===== src/rtl/ctrl_decode_stage_pkg.sv =====
// Shared types for the registered RV32 control decode stage.
package ctrl_pkg;

  localparam logic [6:0] OP_R   = 7'b0110011;
  localparam logic [6:0] OP_I   = 7'b0010011;
  localparam logic [6:0] OP_LUI = 7'b0110111;
  localparam logic [6:0] OP_SYS = 7'b1110011;

  // Widest GPIO bank the decoder can address; the stage slices down to NUM_GPIO.
  localparam int GPIO_MAX = 16;

  typedef enum logic [3:0] {
    ALU_AND   = 4'b0000,
    ALU_OR    = 4'b0001,
    ALU_XOR   = 4'b0010,
    ALU_ADD   = 4'b0011,
    ALU_SUB   = 4'b0100,
    ALU_MUL   = 4'b0101,
    ALU_MULH  = 4'b0110,
    ALU_MULHU = 4'b0111,
    ALU_SLL   = 4'b1000,
    ALU_SRL   = 4'b1001,
    ALU_SRA   = 4'b1010,
    ALU_SLT   = 4'b1100,
    ALU_SLTU  = 4'b1101
  } aluop_e;

  typedef enum logic [1:0] {
    SEL_GPIO = 2'd0,
    SEL_IMMU = 2'd1,
    SEL_ALU  = 2'd2
  } regsel_e;

  typedef enum logic [1:0] {
    ST_EMPTY = 2'd0,
    ST_FULL  = 2'd1,
    ST_MUL   = 2'd2
  } st_e;

  typedef struct packed {
    logic                alusrc;
    logic                regwrite;
    regsel_e             regsel;
    aluop_e              aluop;
    logic [GPIO_MAX-1:0] gpio_we;
    logic                illegal;
  } ctrl_t;

endpackage


===== src/rtl/ctrl_decode_stage_if.sv =====
// Fetch-side handshake plus decoded control bundle presented to execute.
interface ctrl_decode_stage_if #(
  parameter int NUM_GPIO = 1
) ();
  logic                in_valid;
  logic                in_ready;
  logic [31:0]         instr;
  logic                out_valid;
  logic                out_ready;
  logic                alusrc;
  logic                regwrite;
  logic [1:0]          regsel;
  logic [3:0]          aluop;
  logic [NUM_GPIO-1:0] gpio_we;
  logic                illegal;
  logic                mul_busy;

  modport slave (
    input  in_valid, instr, out_ready,
    output in_ready, out_valid, alusrc, regwrite, regsel, aluop, gpio_we, illegal, mul_busy
  );

  modport master (
    output in_valid, instr, out_ready,
    input  in_ready, out_valid, alusrc, regwrite, regsel, aluop, gpio_we, illegal, mul_busy
  );
endinterface


===== src/rtl/ctrl_decode_stage_decode.sv =====
// Combinational RV32 decode table: instr -> ctrl_t plus a multiply flag.
module ctrl_decode
  import ctrl_pkg::*;
#(
  parameter int          NUM_GPIO      = 1,
  parameter logic [11:0] GPIO_CSR_BASE = 12'hF00
) (
  input  logic [31:0] i_instr,
  output ctrl_t       o_ctrl,
  output logic        o_is_mul
);

  logic [6:0]  w_op;
  logic [2:0]  w_f3;
  logic [6:0]  w_f7;
  logic [11:0] w_csr;
  logic [11:0] w_off;
  logic        w_in_range;
  logic        w_legal;
  logic        w_is_mul;
  ctrl_t       w_ctrl;
  logic        w_unused;

  assign w_op  = i_instr[6:0];
  assign w_f3  = i_instr[14:12];
  assign w_f7  = i_instr[31:25];
  assign w_csr = i_instr[31:20];
  assign w_off = w_csr - GPIO_CSR_BASE;
  // Offset compare avoids overflow of BASE+NUM_GPIO near the top of CSR space.
  assign w_in_range = (w_csr >= GPIO_CSR_BASE) && ({20'd0, w_off} < 32'(NUM_GPIO));
  assign w_unused   = ^{i_instr[19:15], i_instr[11:7]};

  always_comb begin
    w_ctrl   = '0;
    w_legal  = 1'b1;
    w_is_mul = 1'b0;
    case (w_op)
      OP_R: begin
        w_ctrl.regwrite = 1'b1;
        w_ctrl.regsel   = SEL_ALU;
        case (w_f7)
          7'b0000000: begin
            case (w_f3)
              3'b000: w_ctrl.aluop = ALU_ADD;
              3'b111: w_ctrl.aluop = ALU_AND;
              3'b110: w_ctrl.aluop = ALU_OR;
              3'b100: w_ctrl.aluop = ALU_XOR;
              3'b001: w_ctrl.aluop = ALU_SLL;
              3'b101: w_ctrl.aluop = ALU_SRL;
              3'b010: w_ctrl.aluop = ALU_SLT;
              default: w_ctrl.aluop = ALU_SLTU;
            endcase
          end
          7'b0100000: begin
            case (w_f3)
              3'b000:  w_ctrl.aluop = ALU_SUB;
              3'b101:  w_ctrl.aluop = ALU_SRA;
              default: w_legal = 1'b0;
            endcase
          end
          7'b0000001: begin
            w_is_mul = 1'b1;
            case (w_f3)
              3'b000:  w_ctrl.aluop = ALU_MUL;
              3'b001:  w_ctrl.aluop = ALU_MULH;
              3'b011:  w_ctrl.aluop = ALU_MULHU;
              default: w_legal = 1'b0;
            endcase
          end
          default: w_legal = 1'b0;
        endcase
      end
      OP_I: begin
        w_ctrl.regwrite = 1'b1;
        w_ctrl.alusrc   = 1'b1;
        w_ctrl.regsel   = SEL_ALU;
        case (w_f3)
          3'b000: w_ctrl.aluop = ALU_ADD;
          3'b111: w_ctrl.aluop = ALU_AND;
          3'b110: w_ctrl.aluop = ALU_OR;
          3'b100: w_ctrl.aluop = ALU_XOR;
          3'b010: w_ctrl.aluop = ALU_SLT;
          3'b011: w_ctrl.aluop = ALU_SLTU;
          3'b001: begin
            w_ctrl.aluop = ALU_SLL;
            if (w_f7 != 7'b0000000) w_legal = 1'b0;
          end
          default: begin
            if (w_f7 == 7'b0000000)      w_ctrl.aluop = ALU_SRL;
            else if (w_f7 == 7'b0100000) w_ctrl.aluop = ALU_SRA;
            else                         w_legal = 1'b0;
          end
        endcase
      end
      OP_LUI: begin
        w_ctrl.regwrite = 1'b1;
        w_ctrl.regsel   = SEL_IMMU;
      end
      OP_SYS: begin
        w_ctrl.regwrite = 1'b1;
        w_ctrl.regsel   = SEL_GPIO;
        if (w_f3 == 3'b001 && w_in_range) w_ctrl.gpio_we[w_off[3:0]] = 1'b1;
        else                              w_legal = 1'b0;
      end
      default: w_legal = 1'b0;
    endcase
    // Anything outside the table becomes a pure illegal marker with no side effects.
    if (!w_legal) begin
      w_ctrl         = '0;
      w_ctrl.illegal = 1'b1;
      w_is_mul       = 1'b0;
    end
  end

  assign o_ctrl   = w_ctrl;
  assign o_is_mul = w_is_mul;

endmodule


===== src/rtl/ctrl_decode_stage.sv =====
// One-entry registered decode stage with multiply stall between fetch and execute.
module ctrl_decode_stage
  import ctrl_pkg::*;
#(
  parameter int          NUM_GPIO      = 1,
  parameter logic [11:0] GPIO_CSR_BASE = 12'hF00,
  parameter int          MUL_CYCLES    = 3
) (
  input logic                clk,
  input logic                rst,
  ctrl_decode_stage_if.slave bus
);

  localparam int CW = (MUL_CYCLES > 1) ? $clog2(MUL_CYCLES) : 1;

  st_e         r_state;
  st_e         w_next;
  logic [CW-1:0] r_cnt;
  ctrl_t       r_ctrl;
  ctrl_t       w_dec;
  logic        w_is_mul;
  logic        w_mul_go;
  logic        w_accept;
  logic        w_in_ready;
  logic        w_out_valid;
  logic        w_mul_busy;
  logic        w_unused_gpio;

  ctrl_decode #(
    .NUM_GPIO     (NUM_GPIO),
    .GPIO_CSR_BASE(GPIO_CSR_BASE)
  ) u_dec (
    .i_instr (bus.instr),
    .o_ctrl  (w_dec),
    .o_is_mul(w_is_mul)
  );

  assign w_accept = bus.in_valid && w_in_ready;
  assign w_mul_go = w_is_mul && (MUL_CYCLES > 1);

  always_ff @(posedge clk) begin
    if (rst) r_state <= ST_EMPTY;
    else     r_state <= w_next;
  end

  always_comb begin
    w_next = r_state;
    case (r_state)
      ST_EMPTY, ST_FULL: begin
        if (w_accept)                             w_next = w_mul_go ? ST_MUL : ST_FULL;
        else if (r_state == ST_FULL && bus.out_ready) w_next = ST_EMPTY;
      end
      ST_MUL:  if (r_cnt == CW'(1)) w_next = ST_FULL;
      default: w_next = ST_EMPTY;
    endcase
  end

  always_comb begin
    w_in_ready  = 1'b0;
    w_out_valid = 1'b0;
    w_mul_busy  = 1'b0;
    case (r_state)
      ST_EMPTY: w_in_ready = 1'b1;
      ST_FULL: begin
        w_out_valid = 1'b1;
        w_in_ready  = bus.out_ready;
      end
      ST_MUL:   w_mul_busy = 1'b1;
      default:  w_in_ready = 1'b0;
    endcase
  end

  // Controls only change on accept, so they stay frozen through stalls and back-pressure.
  always_ff @(posedge clk) begin
    if (rst) begin
      r_ctrl <= '0;
      r_cnt  <= '0;
    end else if (w_accept) begin
      r_ctrl <= w_dec;
      r_cnt  <= w_mul_go ? CW'(MUL_CYCLES - 1) : '0;
    end else if (r_state == ST_MUL && r_cnt != '0) begin
      r_cnt  <= r_cnt - CW'(1);
    end
  end

  assign w_unused_gpio = ^r_ctrl.gpio_we;

  assign bus.in_ready  = w_in_ready;
  assign bus.out_valid = w_out_valid;
  assign bus.mul_busy  = w_mul_busy;
  assign bus.alusrc    = r_ctrl.alusrc;
  assign bus.regwrite  = r_ctrl.regwrite;
  assign bus.regsel    = r_ctrl.regsel;
  assign bus.aluop     = r_ctrl.aluop;
  assign bus.gpio_we   = r_ctrl.gpio_we[NUM_GPIO-1:0];
  assign bus.illegal   = r_ctrl.illegal;

endmodule


===== src/flat_wrapper.sv =====
// flat-port wrapper written by rule: the top's interface ports become plain ports
module ctrl_decode_stage_flat import ctrl_pkg::*;
#(
  parameter int          NUM_GPIO      = 1,
  parameter logic [11:0] GPIO_CSR_BASE = 12'hF00,
  parameter int          MUL_CYCLES    = 3
)
  (clk, rst, bus_in_valid, bus_instr, bus_out_ready, bus_in_ready, bus_out_valid, bus_alusrc, bus_regwrite, bus_regsel, bus_aluop, bus_gpio_we, bus_illegal, bus_mul_busy);
  ctrl_decode_stage_if #(.NUM_GPIO(NUM_GPIO)) bus_i ();
  input logic clk;
  input logic rst;
  input wire logic [$bits(bus_i.in_valid)-1:0] bus_in_valid;
  input wire logic [$bits(bus_i.instr)-1:0] bus_instr;
  input wire logic [$bits(bus_i.out_ready)-1:0] bus_out_ready;
  output wire logic [$bits(bus_i.in_ready)-1:0] bus_in_ready;
  output wire logic [$bits(bus_i.out_valid)-1:0] bus_out_valid;
  output wire logic [$bits(bus_i.alusrc)-1:0] bus_alusrc;
  output wire logic [$bits(bus_i.regwrite)-1:0] bus_regwrite;
  output wire logic [$bits(bus_i.regsel)-1:0] bus_regsel;
  output wire logic [$bits(bus_i.aluop)-1:0] bus_aluop;
  output wire logic [$bits(bus_i.gpio_we)-1:0] bus_gpio_we;
  output wire logic [$bits(bus_i.illegal)-1:0] bus_illegal;
  output wire logic [$bits(bus_i.mul_busy)-1:0] bus_mul_busy;
  assign bus_i.in_valid = bus_in_valid;
  assign bus_i.instr = bus_instr;
  assign bus_i.out_ready = bus_out_ready;
  assign bus_in_ready = bus_i.in_ready;
  assign bus_out_valid = bus_i.out_valid;
  assign bus_alusrc = bus_i.alusrc;
  assign bus_regwrite = bus_i.regwrite;
  assign bus_regsel = bus_i.regsel;
  assign bus_aluop = bus_i.aluop;
  assign bus_gpio_we = bus_i.gpio_we;
  assign bus_illegal = bus_i.illegal;
  assign bus_mul_busy = bus_i.mul_busy;
  ctrl_decode_stage #(.NUM_GPIO(NUM_GPIO), .GPIO_CSR_BASE(GPIO_CSR_BASE), .MUL_CYCLES(MUL_CYCLES)) u_core (.clk(clk), .rst(rst), .bus(bus_i));
endmodule

===== config.mk =====
export PLATFORM = ihp-sg13g2
export DESIGN_NAME = ctrl_decode_stage_flat
export DESIGN_NICKNAME = d
export VERILOG_FILES = /design/src/rtl/ctrl_decode_stage_pkg.sv /design/src/rtl/ctrl_decode_stage_if.sv /design/src/rtl/ctrl_decode_stage_decode.sv /design/src/rtl/ctrl_decode_stage.sv /design/src/flat_wrapper.sv
export SDC_FILE = /design/constraint.sdc
export NUM_CORES = 1
export LEC_CHECK = 0
export ABC_AREA = 1
export BUFFER_PORTS_ARGS = -buffer_cell sg13g2_buf_2
export CAP_MARGIN = 20
export CORE_AREA = 20 20 83 86
export DETAILED_ROUTE_END_ITERATION = 12
export DIE_AREA = 0 0 103 106
export PLACE_DENSITY = 0.8
export RECOVER_POWER = 25
export SETUP_SLACK_MARGIN = 0.15
export SLEW_MARGIN = 40
export SYNTH_ARGS = -nofsm -noshare
export SYNTH_HDL_FRONTEND = slang
export SYNTH_SLANG_ARGS = --single-unit
export TNS_END_PERCENT = 50

===== constraint.sdc =====
create_clock -name clk -period 1.61 [get_ports clk]
set_input_delay 0.322 -clock clk [delete_from_list [all_inputs] [get_ports clk]]
set_output_delay 0.322 -clock clk [all_outputs]
set_load 0.01 [all_outputs]

-- Yosys cells after proc, flatten, opt, wreduce, memory -nomap -nowiden
Index checks and enable logic that the tools add are counted.
- register bits after elaboration: 14
- output and inout bits: 13
- logic and storage cells: 88
- $add $sub $neg: 2
- $lt $le $gt $ge: 4
- reduce and logical (&&, ||, !) cells: 18
- multiplexer cells: 38
- equal/unequal tests: 18
- operators with widths (operator ; count):
    4-bit one-hot mux with 7 select lines ; 2
    16-bit two-way mux ; 2
    25-bit two-way mux ; 1
    7-bit by 6-bit equality test with 1-bit output (second input constant) ; 3
    3-bit one-hot mux with 3 select lines ; 2
    4-bit one-hot mux with 2 select lines ; 2
    2-bit two-way mux ; 7
    1-bit two-way mux ; 13
    3-bit equality test (second input constant) ; 4
    12-bit greater-or-equal comparator (second input constant) ; 1
    12-bit by 1-bit less-than comparator with 1-bit output (second input constant) ; 1
    4-bit one-hot mux with 3 select lines ; 1
    12-bit subtractor (second input constant) ; 1
    4-bit two-way mux ; 2
    7-bit by 1-bit equality test with 1-bit output (second input constant) ; 1
    7-bit by 5-bit equality test with 1-bit output (second input constant) ; 1
    7-bit equality test (second input constant) ; 1
    7-bit zero test ; 1
    7-bit nonzero test ; 1
    3-bit by 2-bit equality test with 1-bit output (second input constant) ; 2
    1-bit logical AND ; 6
    2-bit OR reduction ; 3
    6-bit OR reduction ; 1
    4-bit by 5-bit less-than comparator with 1-bit output (second input constant) ; 1
    other kinds (17) ; 20

-- Logic depth before layout (Yosys ltp)
Gate-level depths: netlist of run 1.
- word-level depth: 10
- mapped depth: 13
- mapped depth without buffers: 13

-- Hierarchy
A second synthesis of run 1 with hierarchy kept.
- cell total of the unflattened synthesis: 189
- area, all modules: 2108.3 um^2
- by module, submodules not included (module ; area each (um^2) ; cells an instance ; times used ; sequential area each (um^2)):
    ctrl_decode_stage ; 1232.0 ; 82 ; 1 ; 685.8
    ctrl_decode ; 876.3 ; 107 ; 1 ; 0.0

-- Least setup slack after synthesis of run 1
Ideal clock, no wire load.
- kind: input to register
- from: input bus_instr[3]
- to: register u_core.r_state[0]
- path buffers: 0
- cell stages on the path: 10
- slack: 0.407 ns
- arrival: 1.082 ns
- setup time: 0.120 ns
- path through: inv_4 -> nand4_1 -> nor4_2 -> nand2_2 -> nand3_1 -> nand2_1 -> nand2_1 -> nand2_2 -> nand2_2 -> a21oi_2
- longest elaborated chain between the ends: 6
- ends and longest elaborated chain (item ; RTL line ; RTL):
    start, declared ; flat_wrapper.sv:13 ; input wire logic [$bits(bus_i.instr)-1:0] bus_instr;
    7-bit equality test (tied with other cells) ; ctrl_decode_stage_decode.sv:37 ; case (w_op)
    1-bit one-hot mux with 4 select lines / 1-bit two-way mux (equally long branches) ; ctrl_decode_stage_decode.sv:37 ;
    1-bit two-way mux (*) ; ctrl_decode_stage_decode.sv:108 ; if (!w_legal) begin
    2-bit two-way mux (*) (2 in series) ; ctrl_decode_stage.sv:50 ; if (w_accept) w_next = w_mul_go ? ST_MUL : ST_FULL;
    2-bit one-hot mux with 2 select lines (*) ; ctrl_decode_stage.sv:48 ; case (r_state)
    end signal, assigned ; ctrl_decode_stage.sv:43 ; else r_state <= w_next;
    end, declared ; ctrl_decode_stage.sv:16 ; st_e r_state;
Every way passes the cells marked *; elsewhere a longest branch is shown, timed or not.
A chain may end at the register's enable or synchronous reset.

-- Worst setup path in the final report of run 1
Same ends and word-level chain as after synthesis.

==> flow_metrics.tcl, run 1 <==
set metrics [dict create \
    required_ns 1.68 \
    tightest_slew_ns 0.268 \
    most-common-layout-cells "buf_2, inv_1, o21ai_1, nand2_1, nor2_1" \
    cts_tree "done" \
    root_buffer "buf_2" \
    fillers 230 \
    die_h_um 106 \
    final_common_cell "buf_2" \
    p_seq_share_pct 71.8 \
    rows 16 \
    stdcell_area_um2 2250 \
    worstSetupPathType "in2reg" \
    finalHoldViolations 0 \
    fin_ws_ns 0.342 \
    rsz0062_at_grt "no" \
    fin_crit_ns 1.27 \
    clk_pin_slew_ns 0.07 \
    place_congestion 0.610 \
    layout-drive-gt1-share_pct 25.1 \
    htreeDepth 1 \
    seq_area_frac_synth_pct 38.1 \
    wl_metal2_um 2020 \
    core-area_um2 3770 \
    netSwitchingFraction_pct 17.9 \
    grt_max_degree 8 \
    gr-total-overflow 0 \
    antenna_found_initial 0 \
    cpPeakStageDelay_ns 0.18 \
    grt_pass1_wl_um 6280 \
    ff2ff_setup_slack_ns 0.40 \
    vias 1063 \
    start_util_pct 47.6 \
    metal4_length_um 69 \
    cp.arrival_ns 1.34 \
    cp_max_fo 4 \
    ys_ff_latch 14 \
    syn2layout_area_growth_pct 25.3 \
    synth_cells 149 \
    drv_fanout 0 \
    finalSetupViolations 0 \
    worstPathCellList "buf_2 > inv_4 > nand4_1 > nor2_1 > nor2b_2 > nor2_1 > nand3_1 > nand2_1 > nand2_1 > nand2_2 > nand2_2 > a21oi_2" \
    fin_skew_ns 0.00499 \
    whs_ns 0.296 \
    clk_path_buf_depth 2 \
    placed_area_um2 2240 \
    routed-wl-metal3_um 1810 \
    drv_slew 0 \
    clkLatencyLatePin_ns 0.18 \
    io_buffers 38 \
    maxClockFrequency_ghz 0.788 \
    syn_area_um2 1800 \
    peakVddDrop_mv 2.53 \
    power_frac_clock_pct 16.1 \
    top_layer_used "Metal4" \
    wl_per_cell_um 19.2 \
    die-area_um2 10900 \
    leakage_nw 100 \
    track_usage_pct 5.16 \
    endpoint_kind "register" \
    final_util_pct 59.7 \
    cts_buffers 3 \
    post_cts_resized 0 \
    ys_types 23 \
    fin_setup_tns_ns 0 \
    cp-start-kind "input port" \
    crit_slowest_cell "nand4_1" \
    power_switching_w 0.000118 \
    postRouteAntennaNets 0 \
    routed_wl_um 3890 \
    share_comb_of_total_power_pct 12.1 \
    yosys_warnings 1 \
    first_iter_violations 20 \
    layout.nets 241 \
    fin_crit_sh_pct 78.8 \
    powerDensity_nw_per_um2 292 \
    hp-class "in2reg" \
    num_io_pins 49 \
    grt_pass1_vias 1082 \
    nWellTaps 0 \
    num_antenna_cells 0 \
    cts.sinks 14 \
    dp_worst_setup_slack_ns 0.173 \
    post_synth.cell_area_avg_um2 12.1 \
    die_w_um 103 \
    postCtsHoldBufs 0 \
    p_int_w 0.000541 \
    relSlewSlack_pct 89.3 \
    post-cts-setup-buffers 0 \
    status "complete, no violations" \
    via_per_inst 5.24 \
    dp_hpwl_um 3420 \
    drc_errors 0 \
    drv_cap 0 \
    drt-pass1-iter-count 4 \
]
[per-stage QoR]
step,std cells,power [W]
6_report,203,0.000659
5_1_grt,203,0.000681
4_1_cts,203,0.000662
3_5_place_dp,200,0.000563
3_3_place_gp,200,0.000559
2_1_floorplan,162,0.000522
[synthesized netlist by cell type]
cell,n,area (um^2)
a21oi_1,8,72.6
a21oi_2,1,14.5
a22oi_1,1,10.8
and2_1,1,9.07
dfrbpq_1,14,686
inv_1,26,142
inv_2,4,29.0
inv_4,1,10.9
nand2_1,19,138
nand2_2,3,32.7
nand2b_1,3,27.2
nand3_1,10,90.7
nand3b_1,2,25.4
nand4_1,1,10.9
nor2_1,18,131
nor2_2,4,43.5
nor2b_2,1,12.7
nor3_1,7,63.5
nor3_2,1,16.3
nor4_1,2,21.8
nor4_2,1,21.8
o21ai_1,20,181
tiehi,1,7.26
[worst max-delay path, delay by kind of cell]
family                 cells  cell delay [ns]
AND/OR/NAND/NOR            9             0.87
buffers and inverters      2             0.10
AO/OA/AOI/OAI              1             0.04
[power groups by stage]
stage | combinational (W) | clock (W) | sequential, W
3_5_place_dp | 0.0000793 | 0 | 0.000484
4_1_cts | 0.0000796 | 0.000110 | 0.000473
6_report | 0.0000797 | 0.000106 | 0.000473
3_3_place_gp | 0.0000759 | 0 | 0.000483
2_1_floorplan | 0.0000383 | 0 | 0.000484
5_1_grt | 0.0000894 | 0.000120 | 0.000472
[worst paths after layout]
check | startpoint | depth (start not counted) | to
worst max-delay path | bus_instr[3] | 12 | u_core.r_state[0]
worst min-delay path | rst | 2 | u_core.r_state[0]
worst max register to register | u_core.r_state[0] | 8 | u_core.bus.gpio_we
worst min register to register | u_core.bus.alusrc | 2 | u_core.bus.alusrc
[routing by layer]
layer   global-route usage (%)  vias up
Metal5                       0        -
Metal3                    8.06       22
Metal2                    13.4      457
Metal4                       0        0
Metal1                       -      584
[kinds of logic (layout without fill, tap and decap cells)]
logic type	Yosys count	count (layout)	synth area share (%)
AO/OA/AOI/OAI	30	30	15.5
buffers and inverters	31	72	10.1
flip-flops	14	14	38.1
other	1	14	0.404
AND/OR/NAND/NOR	73	73	35.8
[registers in the layout, indices dropped and copies added, names as in the netlist]
register,count
u_core.bus.alusrc,1
u_core.bus.illegal,1
u_core.bus.aluop,4
u_core.bus.gpio_we,1
u_core.bus.regwrite,1
u_core.bus.regsel,2
u_core.r_cnt,2
u_core.r_state,2
[layout make-up]
type	count	area, um^2	share of cell area [%]
clock buffers	3	27.2	1.21
repair buffers	38	334	14.8
flip-flops and latches	14	686	30.4
tie cells	14	102	4.51
multi-input cells	103	924	41.0
inverters	31	181	8.05
Power figures use the tool's default switching activity.
==> inputs of run 2 (changes only) <==
clock period = 1.2 ns   (was 1.61 ns; I/O delays follow)
==> run 2 against run 1 <==
Effect of this change:
- die area is the same
- combinational power grew 82%
- register-to-register slack lost 0.19 ns
- first-iteration DRC count grew to 2.7 times the previous value
- cell count grew 18%
- largest cell class unchanged
- sequential share of layout area shrank 4.8 points
- setup slack lost 0.28 ns
- total power grew 39%
- non-clock buffer count grew 37
==> flow_metrics.tcl, run 2 (same netlist as run 1, synthesis figures left out) <==
set metrics [dict create \
    whs_ns 0.232 \
    cpPeakStageDelay_ns 0.15 \
    die_h_um 106 \
    cp.arrival_ns 1.18 \
    first_iter_violations 53 \
    relSlewSlack_pct 90.9 \
    finalSetupViolations 0 \
    cts.sinks 14 \
    required_ns 1.24 \
    busiest_layer "Metal2" \
    syn2layout_area_growth_pct 49.4 \
    drt-pass1-iter-count 4 \
    routed_wl_um 4390 \
    grt_pass1_wl_um 6920 \
    crit_family "simple AND/OR/NAND/NOR gates" \
    maxClockFrequency_ghz 0.877 \
    multi_input_area_um2 967 \
    place_congestion 0.606 \
    via_per_inst 5.20 \
    crit_slowest_cell "nand3_1" \
    die_w_um 103 \
    rows 16 \
    die-area_um2 10900 \
    final-seq-area_um2 688 \
    peakVddDrop_mv 1.24 \
    ff2ff_setup_slack_ns 0.21 \
    io_buffers 38 \
    final_common_cell "buf_1" \
    antenna_found_initial 0 \
    drv_slew 0 \
    leakage_nw 83.1 \
    clk_path_buf_depth 2 \
    use_metal4_pct 0 \
    final_util_pct 71.2 \
    cts_buffers 3 \
    layout-drive-gt1-share_pct 27.5 \
    rsz0062_at_grt "yes" \
    num_io_pins 49 \
    hp-class "in2reg" \
    fin_setup_tns_ns 0 \
    status "complete, no violations" \
    finalNonFillerCells 240 \
    path_buf_inv 2 \
    grt_use_metal2_pct 15.3 \
    largest_reg_flops 4 \
    powerDensity_nw_per_um2 341 \
    cts_tree "done" \
    clkLatencyLatePin_ns 0.17 \
    drv_cap 0 \
    fin_crit_ns 1.14 \
    num_antenna_cells 0 \
    postCtsHoldBufs 0 \
    core-area_um2 3770 \
    fillers 194 \
    finalHoldViolations 0 \
    wl_per_cell_um 18.3 \
    metal3_usage_pct 8.29 \
    most-common-layout-cells "buf_1, buf_2, inv_1, o21ai_1, nand2_1" \
    worstSetupPathType "in2reg" \
    start_util_pct 47.6 \
    drv_fanout 0 \
    root_buffer "buf_2" \
    fin_skew_ns 0.000868 \
    dp_hpwl_um 3610 \
    htreeDepth 1 \
    grt_pass1_vias 1210 \
    gr-total-overflow 0 \
    drc_errors 0 \
    cp_max_fo 4 \
    layout.nets 278 \
    track_usage_pct 5.64 \
    dpl.cell_count 232 \
    grt_max_degree 8 \
    clk_pin_slew_ns 0.07 \
    worstPathCellList "buf_16 > nor2_2 > nand3_1 > nor3_2 > nor2_2 > nor2b_2 > nor2_2 > nand3_1 > nand3_1 > buf_1 > o21ai_1" \
    nWellTaps 0 \
    cp-start-kind "input port" \
    vias 1248 \
    postRouteAntennaNets 0 \
    endpoint_kind "register" \
    tightest_slew_ns 0.227 \
    fin_crit_sh_pct 95.0 \
]
run 2: cell types whose count changed in the layout (fill, tap and decap cells not counted), moves of 2 or more:
cell,delta
nor2_1,-5
buf_16,+2
nor2_2,+5
nand2_1,-2
inv_2,+3
inv_8,+2
buf_2,-3
nand2_2,+2
inv_1,-4
buf_1,+36
run 2: final cells by class:
class / instances / share of cell area (%)
clock buffer: 3 / 1.01
timing repair buffer: 75 / 25.9
tie: 14 / 3.78
inverter: 31 / 7.70
multi-input combinational: 103 / 36.0
sequential: 14 / 25.6
run 2: stage by stage:
stage               setup slack [ns]  cell area, um^2  power [W]
floorplan                     0.0813             1900   0.000701
global placement             -0.0940             2480   0.000764
detailed placement            -0.139             2480   0.000770
CTS                            0.108             2590   0.000907
global route                 -0.0252             2690   0.000947
finish                        0.0602             2690   0.000916
run 2: where the power goes:
group | internal, W | total, W | switching (W)
logic | 0.0000697 | 0.000145 | 0.0000754
clock network | 0.0000503 | 0.000135 | 0.0000847
registers | 0.000633 | 0.000636 | 0.00000261
run 2: path summary, 6_finish.rpt:
kind,startpoint,to,cells past startpoint
worst max-delay path,bus_instr[26],u_core.bus.regwrite,11
worst min-delay path,rst,u_core.r_state[0],2
worst max register to register,u_core.r_state[0],u_core.bus.regwrite,8
worst min register to register,u_core.bus.alusrc,u_core.bus.alusrc,2
run 2: timing repair:
| item | in CTS | in global routing |
|---|---|---|
| setup buffers | 2 | 3 |
| endpoints found under the setup margin | 12 | 14 |
| pin swaps | 5 | 8 |
| hold endpoints to repair | 0 | 0 |
| gates resized for setup | 8 | 14 |
run 2: per-layer routing:
layer,share of wire [%],routed length (um)
Metal2,55,2400
Metal3,43,1880
Metal4,2.7,119
Metal5,0,0
==> inputs of run 3 (changes only) <==
CORE_AREA = not set   (was 20 20 83 86)
CORE_MARGIN = 20   (was not set)
CORE_UTILIZATION = 51   (was not set)
DIE_AREA = not set   (was 0 0 103 106)
PLACE_DENSITY = 0.84   (was 0.8)
RECOVER_POWER = 100   (was 25)
SYNTH_HIERARCHICAL = 1   (was not set)
==> run 3 against run 2 <==
Effect of this change:
- first-iteration DRC count grew to 3.5 times the previous value
- flip-flop and latch count stayed put
- critical path type unchanged
- total power is 9.1% higher
- largest cell class unchanged
==> flow_metrics.tcl, run 3 <==
set metrics [dict create \
    status "complete, no violations" \
    cp.arrival_ns 1.25 \
    p_seq_share_pct 65.7 \
    whs_ns 0.199 \
    hp-class "in2reg" \
    cp_max_fo 3 \
    clk_path_buf_depth 2 \
    stdcell_area_um2 2950 \
    post_synth.cell_area_avg_um2 11.5 \
    grt_pass1_wl_um 8280 \
    relSlewSlack_pct 93.3 \
    min_path_cells 2 \
    syn2layout_area_growth_pct 48.1 \
    start_util_pct 56.7 \
    finalSetupViolations 0 \
    num_io_pins 49 \
    drc_errors 0 \
    final_common_cell "buf_1" \
    finalHoldViolations 0 \
    nWellTaps 0 \
    reg2reg_depth 7 \
    core-area_um2 3510 \
    cts.sinks 14 \
    endpoint_kind "register" \
    fin_crit_ns 1.19 \
    share_comb_of_total_power_pct 19.3 \
    crit_top_cell "nand2_2" \
    cp-start-kind "input port" \
    worstSetupPathDepth 14 \
    root_buffer "buf_2" \
    power_switching_w 0.000210 \
    most-common-layout-cells "buf_1, inv_1, buf_2, nand2_1, o21ai_1" \
    layout-drive-gt1-share_pct 28.7 \
    vias 1538 \
    crit_family "simple AND/OR/NAND/NOR gates" \
    layout.nets 306 \
    grt_max_degree 9 \
    postRouteAntennaNets 0 \
    fin_crit_sh_pct 99.5 \
    netSwitchingFraction_pct 21.0 \
    fin_skew_ns 0.00240 \
    dp_hpwl_um 4220 \
    drv_cap 0 \
    grt_pass1_vias 1341 \
    num_antenna_cells 0 \
    clkLatencyLatePin_ns 0.18 \
    drt-pass1-iter-count 4 \
    antenna_found_initial 0 \
    io_buffers 38 \
    rows 15 \
    clk_pin_slew_ns 0.08 \
    cts_buffers 3 \
    peakVddDrop_mv 6.06 \
    first_iter_violations 188 \
    crit_slowest_cell "nor2_2" \
    die_h_um 103 \
    htreeDepth 1 \
    synth_cells 173 \
    via_per_inst 5.74 \
    path_buf_inv 5 \
    min-delay-start "rst" \
    cts_tree "done" \
    placed_area_um2 2670 \
    wl_per_cell_um 23.3 \
    worstSetupPathType "in2reg" \
    maxClockFrequency_ghz 0.837 \
    ff2ff_setup_slack_ns 0.10 \
    yosys_warnings 5 \
    track_usage_pct 7.06 \
    drv_fanout 0 \
    leakage_nw 59.9 \
    worstPathCellList "buf_16 > nor2_2 > nand2_2 > nor2_2 > nand2_2 > nand2_2 > nor2b_2 > nor2b_2 > buf_1 > buf_1 > inv_1 > nand2_1 > inv_1 > a21oi_1" \
    r2r_end "u_core/bus.aluop[1]" \
    syn_area_um2 1990 \
    rsz0062_at_grt "yes" \
    die_w_um 103 \
    largest_reg_flops 4 \
    power_frac_clock_pct 15.0 \
    holdPathEnd "u_core/r_cnt[1]" \
    powerDensity_nw_per_um2 339 \
    cpPeakStageDelay_ns 0.13 \
    gr-total-overflow 0 \
    drv_slew 0 \
    worstReg2RegStart "u_core/r_state[0]" \
    tightest_slew_ns 0.168 \
    required_ns 1.26 \
    routed_wl_um 6240 \
    power.total_w 0.00100 \
    p_int_w 0.000790 \
    place_congestion 0.562 \
    die-area_um2 10500 \
]
-- run 3: cell types whose count changed in the layout (fill, tap and decap cells not counted), moves of 3 or more --
cell     previous run  this run
inv_2               7        11
a21oi_1             8        15
inv_1              22        31
a21oi_2             1         4
nand3_1            10         4
buf_2              32        26
nor2_1             13         8
buf_1              42        53
nand2_2             5        15
o21ai_1            20        17
-- run 3: through the flow --
step / util, % / setup slack (ns) / TNS (ns) / instances
after detailed placement: 76.1 / -0.0970 / -0.405 / 257
after global placement: 76.1 / -0.0430 / -0.141 / 257
after global routing: 84.0 / -0.0650 / -0.262 / 268
after floorplan: - / 0.0729 / 0 / 186
final: 84.0 / 0.00551 / 0 / 268
after CTS: 80.9 / 0.120 / 0 / 263
-- run 3: layout make-up --
class	count	area, um^2
clock buffer	3	27.2
fill	132	561
inverter	42	249
multi-input combinational	113	1090
sequential	14	686
tie	14	102
timing repair buffer	82	800
-- run 3: repair_timing --
action,CTS,global route
setup buffers,3,5
hold buffers,0,0
pin swaps,8,11
endpoints found under the setup margin,4,12
resized for setup,11,20
-- run 3: metal layers --
layer	GRT usage, %	routed length [um]
Metal3	9.47	2290
Metal2	19.3	3010
Metal4	0.869	935
Metal5	0	0
-- run 3: worst max path at each step --
stage / startpoint / end
finish: bus_instr[27] / u_core/bus.regsel[1]
global route: bus_instr[26] / u_core/bus.aluop[3]
CTS: bus_instr[1] / u_core/r_cnt[1]
detailed placement: bus_instr[30] / u_core/r_state[0]
global placement: bus_instr[6] / u_core/r_state[0]
floorplan: bus_instr[1] / u_core/r_state[0]
-- run 3: worst register-to-register path, delay by kind of cell, from the launching register on --
family,cells,stage delay [ns]
flops,1,0.22
compound gates,2,0.20
simple gates,2,0.18
buf+inv,3,0.38
-- run 3: power groups by stage --
| stage | sequential, W | clock [W] | combinational [W] |
|---|---|---|---|
| 2_1_floorplan | 0.000675 | 0 | 0.0000698 |
| 3_3_place_gp | 0.000671 | 0 | 0.000147 |
| 3_5_place_dp | 0.000672 | 0 | 0.000156 |
| 4_1_cts | 0.000658 | 0.000149 | 0.000175 |
| 5_1_grt | 0.000658 | 0.000161 | 0.000210 |
| 6_report | 0.000657 | 0.000150 | 0.000193 |
